===== config.mk =====
export PLATFORM = asap7
export DESIGN_NAME = hier_path_walker_flat
export DESIGN_NICKNAME = d
export VERILOG_FILES = /design/src/rtl/hier_path_walker_if.sv /design/src/rtl/hier_path_walker.sv /design/src/flat_wrapper.sv
export SDC_FILE = /design/constraint.sdc
export NUM_CORES = 1
export LEC_CHECK = 0
export ABC_CLOCK_PERIOD_IN_PS = 360
export BUFFER_PORTS_ARGS = -buffer_cell BUFx4_ASAP7_75t_R
export CAP_MARGIN = 20
export CELL_PAD_IN_SITES_DETAIL_PLACEMENT = 0
export CELL_PAD_IN_SITES_GLOBAL_PLACEMENT = 1
export CORE_AREA = 2 2 13.3 13.5
export CORNER = BC
export CTS_BUF_LIST = BUFx16f_ASAP7_75t_R
export DETAILED_ROUTE_END_ITERATION = 10
export DIE_AREA = 0 0 15.3 15.5
export PLACE_DENSITY = 0.86
export SYNTH_ARGS = -nofsm -noshare
export SYNTH_HDL_FRONTEND = slang
export SYNTH_HIERARCHICAL = 1
export SYNTH_MINIMUM_KEEP_SIZE = 0
export SYNTH_SLANG_ARGS = --single-unit

===== constraint.sdc =====
# times in ps, capacitances in fF
create_clock -name clk -period 360 [get_ports clk]
set_clock_uncertainty 20 [all_clocks]
set_input_delay 72 -clock clk [delete_from_list [all_inputs] [get_ports clk]]
set_output_delay 72 -clock clk [all_outputs]
set_load 1 [all_outputs]

===== src/rtl/hier_path_walker_if.sv =====
// Leaf-path stream between the walker and its consumer.
interface hier_path_walker_if #(
  parameter int DEPTH   = 10,
  parameter int DIGIT_W = 3
);
  logic                     path_valid;
  logic                     path_ready;
  logic [DEPTH*DIGIT_W-1:0] path;
  logic                     path_last;

  modport master (output path_valid, output path, output path_last, input path_ready);
  modport slave  (input path_valid, input path, input path_last, output path_ready);
endinterface


===== src/rtl/hier_path_walker.sv =====
// Walks every leaf path of a uniform tree (fixed fanout, programmable depth)
// in lexicographic order and streams one path per valid/ready transfer.

// One digit of the mixed-radix path counter; wraps FANOUT-1 -> 0.
module hier_path_walker_digit #(
  parameter int FANOUT  = 5,
  parameter int DIGIT_W = 3
) (
  input  logic               clk,
  input  logic               rst_n,
  input  logic               clr,
  input  logic               inc,
  output logic [DIGIT_W-1:0] digit,
  output logic               at_max
);
  localparam logic [DIGIT_W-1:0] MAX_D = DIGIT_W'(FANOUT - 1);

  logic [DIGIT_W-1:0] digit_q, digit_d;

  // Next digit: clear wins, otherwise increment with wrap at FANOUT-1.
  always_comb begin
    digit_d = digit_q;
    if (clr)      digit_d = '0;
    else if (inc) digit_d = (digit_q == MAX_D) ? '0 : digit_q + 1'b1;
  end

  // Digit register.
  always_ff @(posedge clk or negedge rst_n) begin
    if (!rst_n) digit_q <= '0;
    else        digit_q <= digit_d;
  end

  assign digit  = digit_q;
  assign at_max = (digit_q == MAX_D);
endmodule

module hier_path_walker #(
  parameter int DEPTH   = 10,
  parameter int FANOUT  = 5,
  parameter int DIGIT_W = 3,
  parameter int CNT_W   = 24
) (
  input  logic                       clk,
  input  logic                       rst_n,
  input  logic                       start,
  input  logic                       abort,
  input  logic [$clog2(DEPTH+1)-1:0] cfg_depth,
  hier_path_walker_if.master         pif,
  output logic                       busy,
  output logic                       done,
  output logic [CNT_W-1:0]           count
);
  localparam int DW = $clog2(DEPTH + 1);

  typedef enum logic {S_IDLE = 1'b0, S_RUN = 1'b1} state_t;

  state_t                         state_q, state_d;
  logic [DW-1:0]                  depth_q, depth_d, depth_clamp;
  logic [CNT_W-1:0]               count_q, count_d;
  logic                           done_q, done_d;
  logic                           running, xfer, last, clr;
  logic [DEPTH-1:0]               active, lsd, at_max, inc;
  logic [DEPTH:0]                 carry;
  logic [DEPTH-1:0][DIGIT_W-1:0]  digits;

  assign running = (state_q == S_RUN);
  assign xfer    = running & pif.path_ready;
  // Digits are zeroed at the start of a walk and when a walk is cut short,
  // so path reads 0 whenever the walker is idle. A completed walk wraps to 0
  // on its own through the carry chain.
  assign clr     = ((state_q == S_IDLE) & start) | (running & abort);

  // Carry chain: the deepest active level is least significant; a carry
  // out of level i+1 increments level i. Inactive levels never move.
  assign carry[DEPTH] = 1'b0;
  for (genvar i = 0; i < DEPTH; i++) begin : g_lvl
    assign active[i] = (DW'(i) < depth_q);
    assign lsd[i]    = (DW'(i + 1) == depth_q);
    assign inc[i]    = xfer & active[i] & (lsd[i] | carry[i+1]);
    assign carry[i]  = inc[i] & at_max[i];

    hier_path_walker_digit #(.FANOUT(FANOUT), .DIGIT_W(DIGIT_W)) u_dig (
      .clk   (clk),
      .rst_n (rst_n),
      .clr   (clr),
      .inc   (inc[i]),
      .digit (digits[i]),
      .at_max(at_max[i])
    );
  end

  assign last = running & (&(at_max | ~active));

  // Clamp requested depth into 1..DEPTH.
  always_comb begin
    depth_clamp = cfg_depth;
    if (cfg_depth == '0)             depth_clamp = DW'(1);
    else if (cfg_depth > DW'(DEPTH)) depth_clamp = DW'(DEPTH);
  end

  // Walk control: start/abort/final-transfer sequencing and transfer count.
  always_comb begin
    state_d = state_q;
    depth_d = depth_q;
    count_d = count_q;
    done_d  = 1'b0;
    case (state_q)
      S_IDLE: begin
        if (start) begin
          state_d = S_RUN;
          depth_d = depth_clamp;
          count_d = '0;
        end
      end
      S_RUN: begin
        if (xfer) count_d = count_q + 1'b1;
        // Abort outranks a coincident final transfer: walk ends, no done.
        if (abort) begin
          state_d = S_IDLE;
        end else if (xfer && last) begin
          state_d = S_IDLE;
          done_d  = 1'b1;
        end
      end
      default: state_d = S_IDLE;
    endcase
  end

  // Control registers.
  always_ff @(posedge clk or negedge rst_n) begin
    if (!rst_n) begin
      state_q <= S_IDLE;
      depth_q <= DW'(1);
      count_q <= '0;
      done_q  <= 1'b0;
    end else begin
      state_q <= state_d;
      depth_q <= depth_d;
      count_q <= count_d;
      done_q  <= done_d;
    end
  end

  assign pif.path_valid = running;
  assign pif.path       = digits;
  assign pif.path_last  = last;
  assign busy           = running;
  assign done           = done_q;
  assign count          = count_q;
endmodule


===== src/flat_wrapper.sv =====
// flat-port wrapper written by rule: the top's interface ports become plain ports
module hier_path_walker_flat 
#(
  parameter int DEPTH   = 10,
  parameter int FANOUT  = 5,
  parameter int DIGIT_W = 3,
  parameter int CNT_W   = 24
)
  (clk, rst_n, start, abort, cfg_depth, busy, done, count, pif_path_valid, pif_path, pif_path_last, pif_path_ready);
  hier_path_walker_if #(.DEPTH(DEPTH), .DIGIT_W(DIGIT_W)) pif_i ();
  input  logic clk;
  input  logic rst_n;
  input  logic start;
  input  logic abort;
  input  logic [$clog2(DEPTH+1)-1:0] cfg_depth;
  output logic busy;
  output logic done;
  output logic [CNT_W-1:0] count;
  output wire logic [$bits(pif_i.path_valid)-1:0] pif_path_valid;
  output wire logic [$bits(pif_i.path)-1:0] pif_path;
  output wire logic [$bits(pif_i.path_last)-1:0] pif_path_last;
  input wire logic [$bits(pif_i.path_ready)-1:0] pif_path_ready;
  assign pif_path_valid = pif_i.path_valid;
  assign pif_path = pif_i.path;
  assign pif_path_last = pif_i.path_last;
  assign pif_i.path_ready = pif_path_ready;
  hier_path_walker #(.DEPTH(DEPTH), .FANOUT(FANOUT), .DIGIT_W(DIGIT_W), .CNT_W(CNT_W)) u_core (.clk(clk), .rst_n(rst_n), .start(start), .abort(abort), .cfg_depth(cfg_depth), .pif(pif_i), .busy(busy), .done(done), .count(count));
endmodule

# After elaboration in Yosys (flattened, before gate mapping)

Cells that the tools add are included.
Widths: inputs -> output; s select.

Logic and storage cells: 161
Bits of input ports: 9
Output and inout bits: 58
Flip-flop bits (word level): 60

Equality and inequality tests: 22
$add $sub $neg: 11
Multiplexer cells: 42
Magnitude comparators: 11
Bitwise logic cells: 46
Reductions and logical operators: 15

Operator list:

| cell                  | number |
|---|---|
| $mux 3                | 30 |
| $mux 24               | 2 |
| $pmux 24 s2           | 1 |
| $and 1x1->1           | 33 |
| $add 3x1->3 const B   | 10 |
| $eq 3x3->1 const B    | 10 |
| $add 24x1->24 const B | 1 |
| $reduce_bool 2->1     | 10 |
| $eq 3x4->1 const A    | 4 |
| $lt 3x4->1 const A    | 4 |
| $eq 4x4->1 const A    | 3 |
| $not 10->10           | 1 |
| $or 1x1->1            | 10 |
| $or 10x10->10         | 1 |
| $reduce_and 10->1     | 1 |
| $eq 2x4->1 const A    | 2 |
| $lt 1x4->1 const A    | 2 |
| $lt 2x4->1 const A    | 2 |
| $lt 4x4->1 const A    | 2 |
| $mux 4                | 2 |
| $mux 1                | 6 |
| $eq 1x4->1 const A    | 1 |
| $gt 4x4->1 const B    | 1 |
| $logic_not 4->1       | 1 |
| 5 further kinds       | 7 |

# Depth between registers and ports, before layout

Gate-level depths: netlist (run 1).

Word-level depth: 32
Gate-level depth with buffers: 13
Depth with buffers taken out: 13

# By module

The synthesis (run 1) kept the hierarchy.

By module, submodules not included:

| module                 | area an instance (um2) | seq. area each (um2) | cells each | instances |
|---|---|---|---|---|
| hier_path_walker       | 29.350                 | 11.372               | 233        | 1 |
| hier_path_walker_digit | 2.668                  | 1.137                | 21         | 10 |

# Least setup slack after synthesis (run 1)

Ideal clock, no wire load.

Path kind: register to register
Start point: reg u_core.g_lvl[9].u_dig.digit_q[2]
End point: reg u_core.g_lvl[0].u_dig.digit_q[2]
Arrival: 303.0 ps
Path buffers: 0
Data required time: 324.0 ps
Path slack: 21.1 ps
Stages on the path, launching flop included: 14
Setup time: 16.0 ps
Period minus slack after synthesis: 338.9 ps
Path through: DFFASRHQNx1 -> INVx3 -> AND3x1 -> AO21x1 -> AND5x1 -> AND4x1 -> OA21x2 -> OA21x2 -> AO21x1 -> AO32x1 -> INVx1 -> OR4x1 -> OA211x2 -> NOR2x2

Word-level cells in the longest chain between the ends: 29

RTL lines:

| item                               | line                   | RTL |
|---|---|---|
| start: declaration                 | hier_path_walker.sv:18 | `logic [DIGIT_W-1:0] digit_q, digit_d;` |
| start signal: assignment           | hier_path_walker.sv:30 | `else digit_q <= digit_d;` |
| $eq 3x3->1                         | hier_path_walker.sv:34 | `assign at_max = (digit_q == MAX_D);` |
| net u_core.at_max[9]               | hier_path_walker.sv:62 | `logic [DEPTH-1:0] active, lsd, at_max, inc;` |
| $and 1x1->1                        | hier_path_walker.sv:80 | `assign carry[i] = inc[i] & at_max[i];` |
| $or 1x1->1                         | hier_path_walker.sv:79 | `assign inc[i] = xfer & active[i] & (lsd[i] \| carry[i+1]);` |
| $and 1x1->1                        | hier_path_walker.sv:79 |  |
| $and 1x1->1                        | hier_path_walker.sv:80 |  |
| $or 1x1->1                         | hier_path_walker.sv:79 |  |
| $and 1x1->1                        | hier_path_walker.sv:79 |  |
| [16 not listed]                    | -                      |  |
| $or 1x1->1                         | hier_path_walker.sv:79 |  |
| $and 1x1->1                        | hier_path_walker.sv:79 |  |
| net u_core.inc[1]                  | hier_path_walker.sv:62 |  |
| $and 1x1->1                        | hier_path_walker.sv:80 |  |
| $or 1x1->1                         | hier_path_walker.sv:79 |  |
| $and 1x1->1                        | hier_path_walker.sv:79 |  |
| net u_core.inc[0]                  | hier_path_walker.sv:62 |  |
| $reduce_bool 2->1 (no source line) | -                      |  |
| end signal: assignment             | hier_path_walker.sv:30 |  |
| end: declaration                   | hier_path_walker.sv:18 |  |

The timed path passes the listed nets, and every way through them passes these cells.
A chain may end at the register's enable or synchronous reset.

# Worst setup path in the final report (run 1)

Ends and elaborated chain as after synthesis.

==> results.py, run 1 <==
metrics = {
    "grt": {
        "grtUsageTotal_pct": 6.16,
        "grt_pass1_wl_mm": 1.91,
        "grt_max_degree": 61,
        "grt_pass1_vias": 3997,
        "grt.overflow.total": 0,
    },
    "yosys": {
        "synth_warnings": 43,
        "syn-instance-count": 443,
        "synth.distinct_cells": 33,
        "yosysMostFrequentCell": "DFFASRHQNx1",
        "synth_simple_gate_area_share_pct": 27.1,
        "synth_commonest_cells": "DFFASRHQNx1, INVx1, AO21x1",
        "syn_area_um2": 56.0,
        "ys.flop_type": "DFFASRHQNx1",
        "yosysTopAreaCellShare_pct": 40.6,
        "synth_compound_area_share_pct": 19.6,
        "ys_seq_area_share_pct": 40.6,
        "yosys.area.top_type": "DFFASRHQNx1",
        "synth-adder-area-share_pct": 0.703,
        "async_reset_ff_share_pct": 100,
        "avgSynthCellArea_um2": 0.126,
        "synth_xor_area_share_pct": 1.51,
        "yosys-top-cells-area": "DFFASRHQNx1, AO21x1, AND3x1, OA211x2, INVx1",
        "synth_comb_area_leader": "simple AND/OR/NAND/NOR gates",
        "ys_ff_latch": 60,
    },
    "floorplanning": {
        "core_um2": 127,
        "die_width_um": 15.3,
        "fp-row-count": 42,
        "io_pins": 67,
        "initial_core_util_pct": 44.0,
        "die-area_um2": 237,
        "fp.dieH_um": 15.5,
    },
    "sta": {
        "relSlewSlack_pct": 63.4,
        "fmax_mhz": 2850,
        "min_period_over_period_pct": 97.6,
        "slew_viol_final": 0,
        "finalHoldViolCount": 0,
        "setup_viol": 0,
        "min_period_ps": 351,
        "hold_ws_ps": 27.3,
        "worst_pin_slew_ps": 117,
        "rsz0062_at_grt": "no",
        "worst_slack_ps": 8.74,
        "final.setup.tns_ps": 0,
    },
    "pwr": {
        "power_uw": 671,
        "irDropWorstVdd_v": 0.00722,
        "power_density_nw_per_um2": 9450,
        "p_leak_nw": 42.0,
    },
    "setup_path": {
        "cp_slowest_stage_delay_ps": 51,
        "critPathCaptureType": "flop",
        "cp.required_ps": 362,
        "start_kind": "flop",
        "critPathBufInv": 2,
        "crit_path_max_fanout": 5,
        "worstPathArrival_ps": 353,
        "criticalPathCategory": "reg -> reg",
        "cp_slowest_cell": "DFFASRHQNx1",
        "path_cells": "INVx3 > AND3x1 > AO21x1 > AND5x1 > AND4x1 > OA21x2 > OA21x2 > AO21x1 > AO32x1 > INVx1 > OR4x1 > OA211x2 > NOR2x2",
        "path_delay_family": "compound AO/OA/AOI/OAI gates",
    },
    "cts": {
        "clockBufferDepth": 2,
        "clk_latency_ps": 38,
        "cts.clk_slew.worst_paths_ps": 8,
        "post_cts_resized": 0,
        "cts.sinks": 60,
        "post-cts-setup-buffers": 0,
        "cts-root-buf": "BUFx16f",
        "cts_tree": "built",
        "numCtsBuffers": 9,
        "htree_levels": 3,
    },
    "final_layout": {
        "fin_area_um2": 71.0,
        "instances_no_fill": 659,
        "utilization_pct": 55.7,
        "areaGrowthSynthToFinish_pct": 26.7,
        "antenna_cells": 0,
        "fillers": 702,
        "drive_gt1_share_pct": 39.8,
        "nets": 579,
    },
    "routing": {
        "routedWlPerCell_um": 1.81,
        "via_count": 4420,
        "drt_pre_antenna_iters": 3,
        "wl_mm": 1.19,
        "viasPerCell": 6.71,
        "drt-initial-drc-count": 144,
        "ant_nets": 0,
        "drcViolationCount": 0,
    },
    "place": {
        "gp_congestion": 0.560,
        "io_buffers": 66,
        "hpwl_um": 905,
        "dpl-instance-area_um2": 67.6,
        "pre_cts_ws_ps": 11.7,
        "dp.cells": 643,
    },
    "min_path": {
        "hold_class": "in -> reg",
    },
    "run": {
        "maxCapViolations": 0,
    },
    "outcome": {
        "run_status": "completed",
    },
}
-- worst paths after layout --
path                                             endpoint  cells after the start  slack (ps)                            from
setup / recovery           u_core/g_lvl[0].u_dig/digit[2]                     13           9  u_core/g_lvl[9].u_dig/digit[2]
hold reg to reg                          u_core/count[23]                      1          29                u_core/count[23]
max in group asynchronous               u_core/depth_q[0]                      1         228                           rst_n
setup reg to reg           u_core/g_lvl[0].u_dig/digit[2]                     13           9  u_core/g_lvl[9].u_dig/digit[2]
hold / removal                                u_core/done                      2          27                           abort
min in group asynchronous  u_core/g_lvl[2].u_dig/digit[1]                      1          36                           rst_n
-- logic make-up (layout without fill, tap and decap cells) --
group                    count (synthesis)  after routing
AND/OR/NAND/NOR                        159            159
AO/OA/AOI/OAI                          107            107
buffers and inverters                   98            181
flip-flops                              60             60
other                                   11             60
XOR/XNOR                                 5              5
adder cells (fa/ha/maj)                  3              3
-- layer usage --
| layer | share of wire [%] | wire (um) | global-route usage, % |
|---|---|---|---|
| M7 | 0 | 0 | 0 |
| M5 | 2.9 | 35 | 2.21 |
| M4 | 11 | 126 | 3.07 |
| M6 | 0 | 0 | 0 |
| M2 | 38 | 458 | 13.4 |
| M3 | 48 | 571 | 11.6 |
-- placed cells by master (no fill, tap or decap), drive strengths merged, types with 6 or more instances in the layout --
cell,n
OR3,26
AO21,49
OA211,30
OR4,16
TIEHI,60
BUF,86
AND4,6
OA21,18
INV,95
OR2,9
AND2,24
DFFASRHQN,60
NOR2,24
AND3,43
-- repair_timing --
| action | CTS | global route |
|---|---|---|
| hold buffers | 0 | 0 |
| hold endpoints to repair | 0 | 0 |
| setup endpoints to repair | 0 | 1 |
-- cell type report --
cell class / instances / area, um2 / share of cell area [%]
Multi-Input combinational cell: 274 / 27.4 / 38.6
Sequential cell: 60 / 22.7 / 32.0
Timing Repair Buffer: 77 / 7.76 / 10.9
Inverter: 88 / 4.61 / 6.49
Clock buffer: 9 / 2.89 / 4.07
Tie cell: 60 / 2.62 / 3.70
Tap cell: 84 / 2.45 / 3.45
Clock inverter: 7 / 0.525 / 0.739
-- power breakdown --
part	leakage [nW]	switching (mW)	internal [mW]	total [mW]
Clock	3.29	0.130	0.235	0.366
Sequential	6.06	0.0134	0.158	0.172
Combinational	32.7	0.0756	0.0580	0.134
Total	42.0	0.219	0.452	0.671
-- state kept, by name, summed over array words and instances (netlist names) --
name	flops
u_core/g_lvl.u_dig/digit	30
u_core/busy	1
u_core/depth_q	4
u_core/count	24
u_core/done	1
Note: power is estimated with default switching activity, not from simulation.
==> inputs of run 2 (changes only) <==
Settings changed: PLACE_DENSITY 0.86 to default, PLACE_DENSITY_LB_ADDON from default to 0.1.
==> run 2 against run 1 <==
Die area stayed put. Register-to-register slack better by 4 ps. Critical path depth stayed put. Global-route usage is 0.16 points higher. Wire length is 2.1% higher. Clock power is 2% lower. Worst setup slack better by 3.8 ps. Final cell count is 0.15% higher. First-iteration DRC count is 9.7% lower. Largest power group unchanged. Design area hardly changed. Sequential power hardly changed. Combinational power hardly changed.
==> results.py, run 2 (synthesized netlist as in run 1, its figures left out) <==
metrics = {
    "final_layout": {
        "instances_no_fill": 660,
        "antenna_cells": 0,
        "nets": 581,
        "layout_common_cells": "BUFx4, DFFASRHQNx1, TIEHIx1",
        "mostFrequentLayoutCell": "BUFx4",
        "areaGrowthSynthToFinish_pct": 26.7,
        "largest_reg_flops": 30,
        "drive_gt1_share_pct": 39.9,
    },
    "sta": {
        "min_period_ps": 347,
        "worst_pin_slew_ps": 137,
        "setup_viol": 0,
        "hold_ws_ps": 28.6,
        "rsz0062_at_grt": "no",
        "slew_viol_final": 0,
        "finalHoldViolCount": 0,
        "final.setup.tns_ps": 0,
        "fmax_mhz": 2880,
        "min_period_over_period_pct": 96.5,
        "relSlewSlack_pct": 57.0,
    },
    "setup_path": {
        "critPathBufInv": 2,
        "cp_slowest_cell": "DFFASRHQNx1",
        "worstPathArrival_ps": 348,
        "path_cells": "INVx3 > AND3x1 > AO21x1 > AND5x1 > AND4x1 > OA21x2 > OA21x2 > AO21x2 > AO32x1 > INVx1 > OR4x1 > OA211x2 > NOR2x2",
        "path_delay_family": "compound AO/OA/AOI/OAI gates",
        "crit_path_max_fanout": 5,
        "critPathLaunch": "u_core/g_lvl[9].u_dig/digit[2]",
        "cp_common_cell": "OA21x2",
        "cp.required_ps": 361,
        "critPathCaptureType": "flop",
        "criticalPathCategory": "reg -> reg",
        "r2r_slack_ps": 13,
        "start_kind": "flop",
        "cp_slowest_stage_delay_ps": 49,
        "r2r_start": "u_core/g_lvl[9].u_dig/digit[2]",
    },
    "cts": {
        "cts-root-buf": "BUFx16f",
        "clockBufferDepth": 2,
        "cts.clk_slew.worst_paths_ps": 8,
        "postCtsHoldBufs": 0,
        "numCtsBuffers": 9,
        "htree_levels": 3,
        "cts.sinks": 60,
        "cts_tree": "built",
        "clk_latency_ps": 38,
    },
    "floorplanning": {
        "die_width_um": 15.3,
        "die-area_um2": 237,
        "fp.dieH_um": 15.5,
        "fp-row-count": 42,
        "core_um2": 127,
        "io_pins": 67,
        "initial_core_util_pct": 44.0,
    },
    "pwr": {
        "power_uw": 664,
        "p_leak_nw": 42.1,
        "irDropWorstVdd_v": 0.00572,
        "power_density_nw_per_um2": 9350,
    },
    "routing": {
        "wl_m2_um": 450,
        "m3_wirelength_um": 620,
        "m4_length_um": 105,
        "drcViolationCount": 0,
        "drt_pre_antenna_iters": 3,
        "routedWlPerCell_um": 1.84,
        "viasPerCell": 6.69,
        "drt-initial-drc-count": 130,
        "ant_nets": 0,
        "via_count": 4418,
        "wl_mm": 1.22,
    },
    "grt": {
        "grtUsageTotal_pct": 6.32,
        "grt_pass1_wl_mm": 1.94,
        "grt.overflow.total": 0,
        "grt_pass1_vias": 4006,
        "grt_max_degree": 61,
    },
    "place": {
        "dp.cells": 644,
        "gp_congestion": 0.528,
        "hpwl_um": 914,
        "io_buffers": 66,
    },
    "outcome": {
        "run_status": "completed",
    },
    "min_path": {
        "hold_class": "reg -> reg",
        "min_from": "u_core/count[23]",
    },
    "run": {
        "maxCapViolations": 0,
    },
}
-- run 2: cell count changes in the layout (fill, tap and decap cells not counted), sizes merged --
cell / before / now
INV: 95 / 94
BUF: 86 / 88
-- run 2: power breakdown --
part / total, mW / internal, mW / switching [mW]
combinational: 0.136 / 0.0593 / 0.0768
sequential: 0.170 / 0.158 / 0.0120
clock: 0.358 / 0.233 / 0.125
total: 0.664 / 0.451 / 0.213
-- run 2: final cells by class --
| cell class | instances | area, um2 |
|---|---|---|
| Inverter | 88 | 4.61 |
| Timing Repair Buffer | 79 | 7.87 |
| Clock inverter | 6 | 0.408 |
| Sequential cell | 60 | 22.7 |
| Fill cell | 683 | 56.4 |
| Multi-Input combinational cell | 274 | 27.4 |
| Tap cell | 84 | 2.45 |
| Clock buffer | 9 | 2.89 |
| Tie cell | 60 | 2.62 |
-- run 2: path summary, 6_finish.rpt --
kind,to,cells after the start
max in group asynchronous,u_core/depth_q[0],1
worst min register to register,u_core/count[23],1
worst max register to register,u_core/g_lvl[0].u_dig/digit[2],13
min in group asynchronous,u_core/done,1
worst min-delay path,u_core/count[23],1
worst max-delay path,u_core/g_lvl[0].u_dig/digit[2],13
-- run 2: through the flow --
| stage | worst slack, ps | util, % | cell area [um2] |
|---|---|---|---|
| detailed placement | 7.91 | 53.1 | 67.6 |
| global route | 2.75 | 55.7 | 71.0 |
| global placement | 13.1 | 53.1 | 67.6 |
| floorplan | 21.1 | - | 58.2 |
| CTS | 4.46 | 55.7 | 70.9 |
| finish | 12.5 | 55.7 | 71.0 |
-- run 2: routing by layer --
metal / share of wire (%) / GRT usage [%]
M5: 3.3 / 2.25
M2: 37 / 12.9
M3: 51 / 12.9
M7: 0 / 0
M4: 8.6 / 2.80
M6: 0 / 0
-- run 2: what timing repair did --
item / CTS / global route
resized for setup: 0 / 1
setup buffers: 0 / 1
endpoints found under the setup margin: 0 / 1
==> inputs of run 3 (changes only) <==
Settings changed: REMOVE_ABC_BUFFERS from default to 1.
==> run 3 against run 2 <==
Design area down 0.27%. Combinational power down 3%. Largest cell class unchanged. Wire length down 2.5%. Worst setup slack better by 3.8 ps.
==> results.py, run 3 (synthesized netlist as in run 1, its figures left out) <==
metrics = {
    "sta": {
        "min_period_ps": 344,
        "relSlewSlack_pct": 63.8,
        "fmax_mhz": 2910,
        "final.setup.tns_ps": 0,
        "min_period_over_period_pct": 95.5,
        "worst_pin_slew_ps": 116,
        "rsz0062_at_grt": "no",
        "finalHoldViolCount": 0,
        "slew_viol_final": 0,
        "setup_viol": 0,
    },
    "cts": {
        "post_cts_resized": 0,
        "clk_latency_ps": 37,
        "clockBufferDepth": 2,
        "numCtsBuffers": 9,
        "cts_tree": "built",
        "cts.sinks": 60,
        "cts.clk_slew.worst_paths_ps": 8,
        "htree_levels": 3,
        "post-cts-setup-buffers": 0,
        "postCtsHoldBufs": 0,
        "cts-root-buf": "BUFx16f",
    },
    "grt": {
        "grt_max_degree": 61,
        "grtUsageTotal_pct": 6.16,
        "grtUsagem3_pct": 12.3,
        "m2_usage_pct": 13.3,
        "busiest_layer": "M2",
        "grt_pass1_wl_mm": 1.90,
        "grtUsagem4_pct": 2.65,
        "grt.overflow.total": 0,
        "grt_pass1_vias": 4039,
    },
    "final_layout": {
        "largest_reg_flops": 30,
        "areaGrowthSynthToFinish_pct": 26.4,
        "nets": 578,
        "drive_gt1_share_pct": 39.4,
        "utilization_pct": 55.6,
        "mostFrequentLayoutCell": "BUFx4",
        "layout_common_cells": "BUFx4, DFFASRHQNx1, TIEHIx1",
        "antenna_cells": 0,
    },
    "floorplanning": {
        "die_width_um": 15.3,
        "io_pins": 67,
        "fp.dieH_um": 15.5,
        "die-area_um2": 237,
        "fp-row-count": 42,
        "core_um2": 127,
        "initial_core_util_pct": 44.0,
    },
    "place": {
        "io_buffers": 66,
        "gp_congestion": 0.543,
        "hpwl_um": 896,
    },
    "setup_path": {
        "start_kind": "flop",
        "critPathCaptureType": "flop",
        "r2r-end": "u_core/g_lvl[0].u_dig/digit[2]",
        "r2r_slack_ps": 16,
        "r2r_start": "u_core/g_lvl[9].u_dig/digit[2]",
        "worstPathArrival_ps": 345,
        "path_cells": "INVx3 > AND3x1 > AO21x1 > AND5x1 > AND4x1 > OA21x2 > OA21x2 > AO21x1 > AO32x1 > INVx1 > OR4x1 > OA211x2 > NOR2x2",
        "cp_slowest_cell": "DFFASRHQNx1",
        "criticalPathCategory": "reg -> reg",
        "r2r_cells": 13,
        "cp.required_ps": 362,
        "cp_slowest_stage_delay_ps": 51,
        "crit_path_max_fanout": 4,
    },
    "min_path": {
        "hold_class": "in -> reg",
        "hold_path_depth": 2,
        "min_from": "abort",
        "min_to": "u_core/done",
    },
    "routing": {
        "drt-initial-drc-count": 196,
        "viasPerCell": 6.57,
        "ant_nets": 0,
        "routedWlPerCell_um": 1.80,
        "drt_pre_antenna_iters": 4,
        "wl_mm": 1.19,
        "drcViolationCount": 0,
        "via_count": 4320,
    },
    "outcome": {
        "run_status": "completed",
    },
    "pwr": {
        "irDropWorstVdd_v": 0.00611,
        "power_uw": 661,
        "p_leak_nw": 41.9,
        "power_density_nw_per_um2": 9330,
    },
    "run": {
        "maxCapViolations": 0,
    },
}
## run 3: cell types whose count changed in the layout (fill, tap and decap cells not counted), sizes merged
cell	change
INV	+1
BUF	-3
## run 3: through the flow
step / instance area (um2) / hold WS (ps) / worst slack, ps / instances
global route: 70.8 / 28.8 / 5.50 / 658
floorplan: 57.4 / 26.2 / 19.2 / 482
CTS: 70.8 / 26.3 / 14.1 / 658
global placement: 67.5 / 28.1 / 22.2 / 642
finish: 70.8 / 29.1 / 16.3 / 658
detailed placement: 67.5 / 27.4 / 19.1 / 642
## run 3: power breakdown
| group | total (mW) | switching (mW) | leakage [nW] | internal, mW |
|---|---|---|---|---|
| Sequential | 0.171 | 0.0123 | 6.06 | 0.158 |
| Clock | 0.357 | 0.124 | 3.20 | 0.233 |
| Combinational | 0.132 | 0.0758 | 32.6 | 0.0566 |
| Total | 0.661 | 0.212 | 41.9 | 0.448 |
## run 3: critical path, delay by kind of cell, from the launching register on
family / cells / cell delay [ps]
AOI/OAI and AO/OA: 6 / 118
buffers and inverters: 2 / 22
DFF: 1 / 51
and+or+nand+nor: 5 / 115
## run 3: cell type report
class                      instances  area [um2]
clock buffer                       9        2.89
clock inverter                     7       0.437
multi-input combinational        274        27.4
sequential                        60        22.7
tie                               60        2.62
fill                             712        56.6
timing repair buffer              76        7.67
inverter                          88        4.61
tap                               84        2.45
## run 3: worst max path at each step
stage	to	from	cells after the start	slack (ps)
after floorplan	u_core/g_lvl[0].u_dig/digit[2]	u_core/depth_q[3]	11	19
after global placement	u_core/g_lvl[0].u_dig/digit[2]	u_core/g_lvl[9].u_dig/digit[2]	13	22
after detailed placement	u_core/g_lvl[0].u_dig/digit[2]	u_core/g_lvl[9].u_dig/digit[2]	13	19
after CTS	u_core/g_lvl[0].u_dig/digit[2]	u_core/g_lvl[9].u_dig/digit[2]	13	14
after global routing	u_core/g_lvl[0].u_dig/digit[2]	u_core/g_lvl[9].u_dig/digit[2]	13	5
final	u_core/g_lvl[0].u_dig/digit[2]	u_core/g_lvl[9].u_dig/digit[2]	13	16
## run 3: layer usage
metal / vias to the layer above / wire length [um]
M7: - / 0
M6: 0 / 0
M5: 0 / 33
M4: 53 / 101
M3: 207 / 587
M2: 2368 / 464
M1: 1692 / -
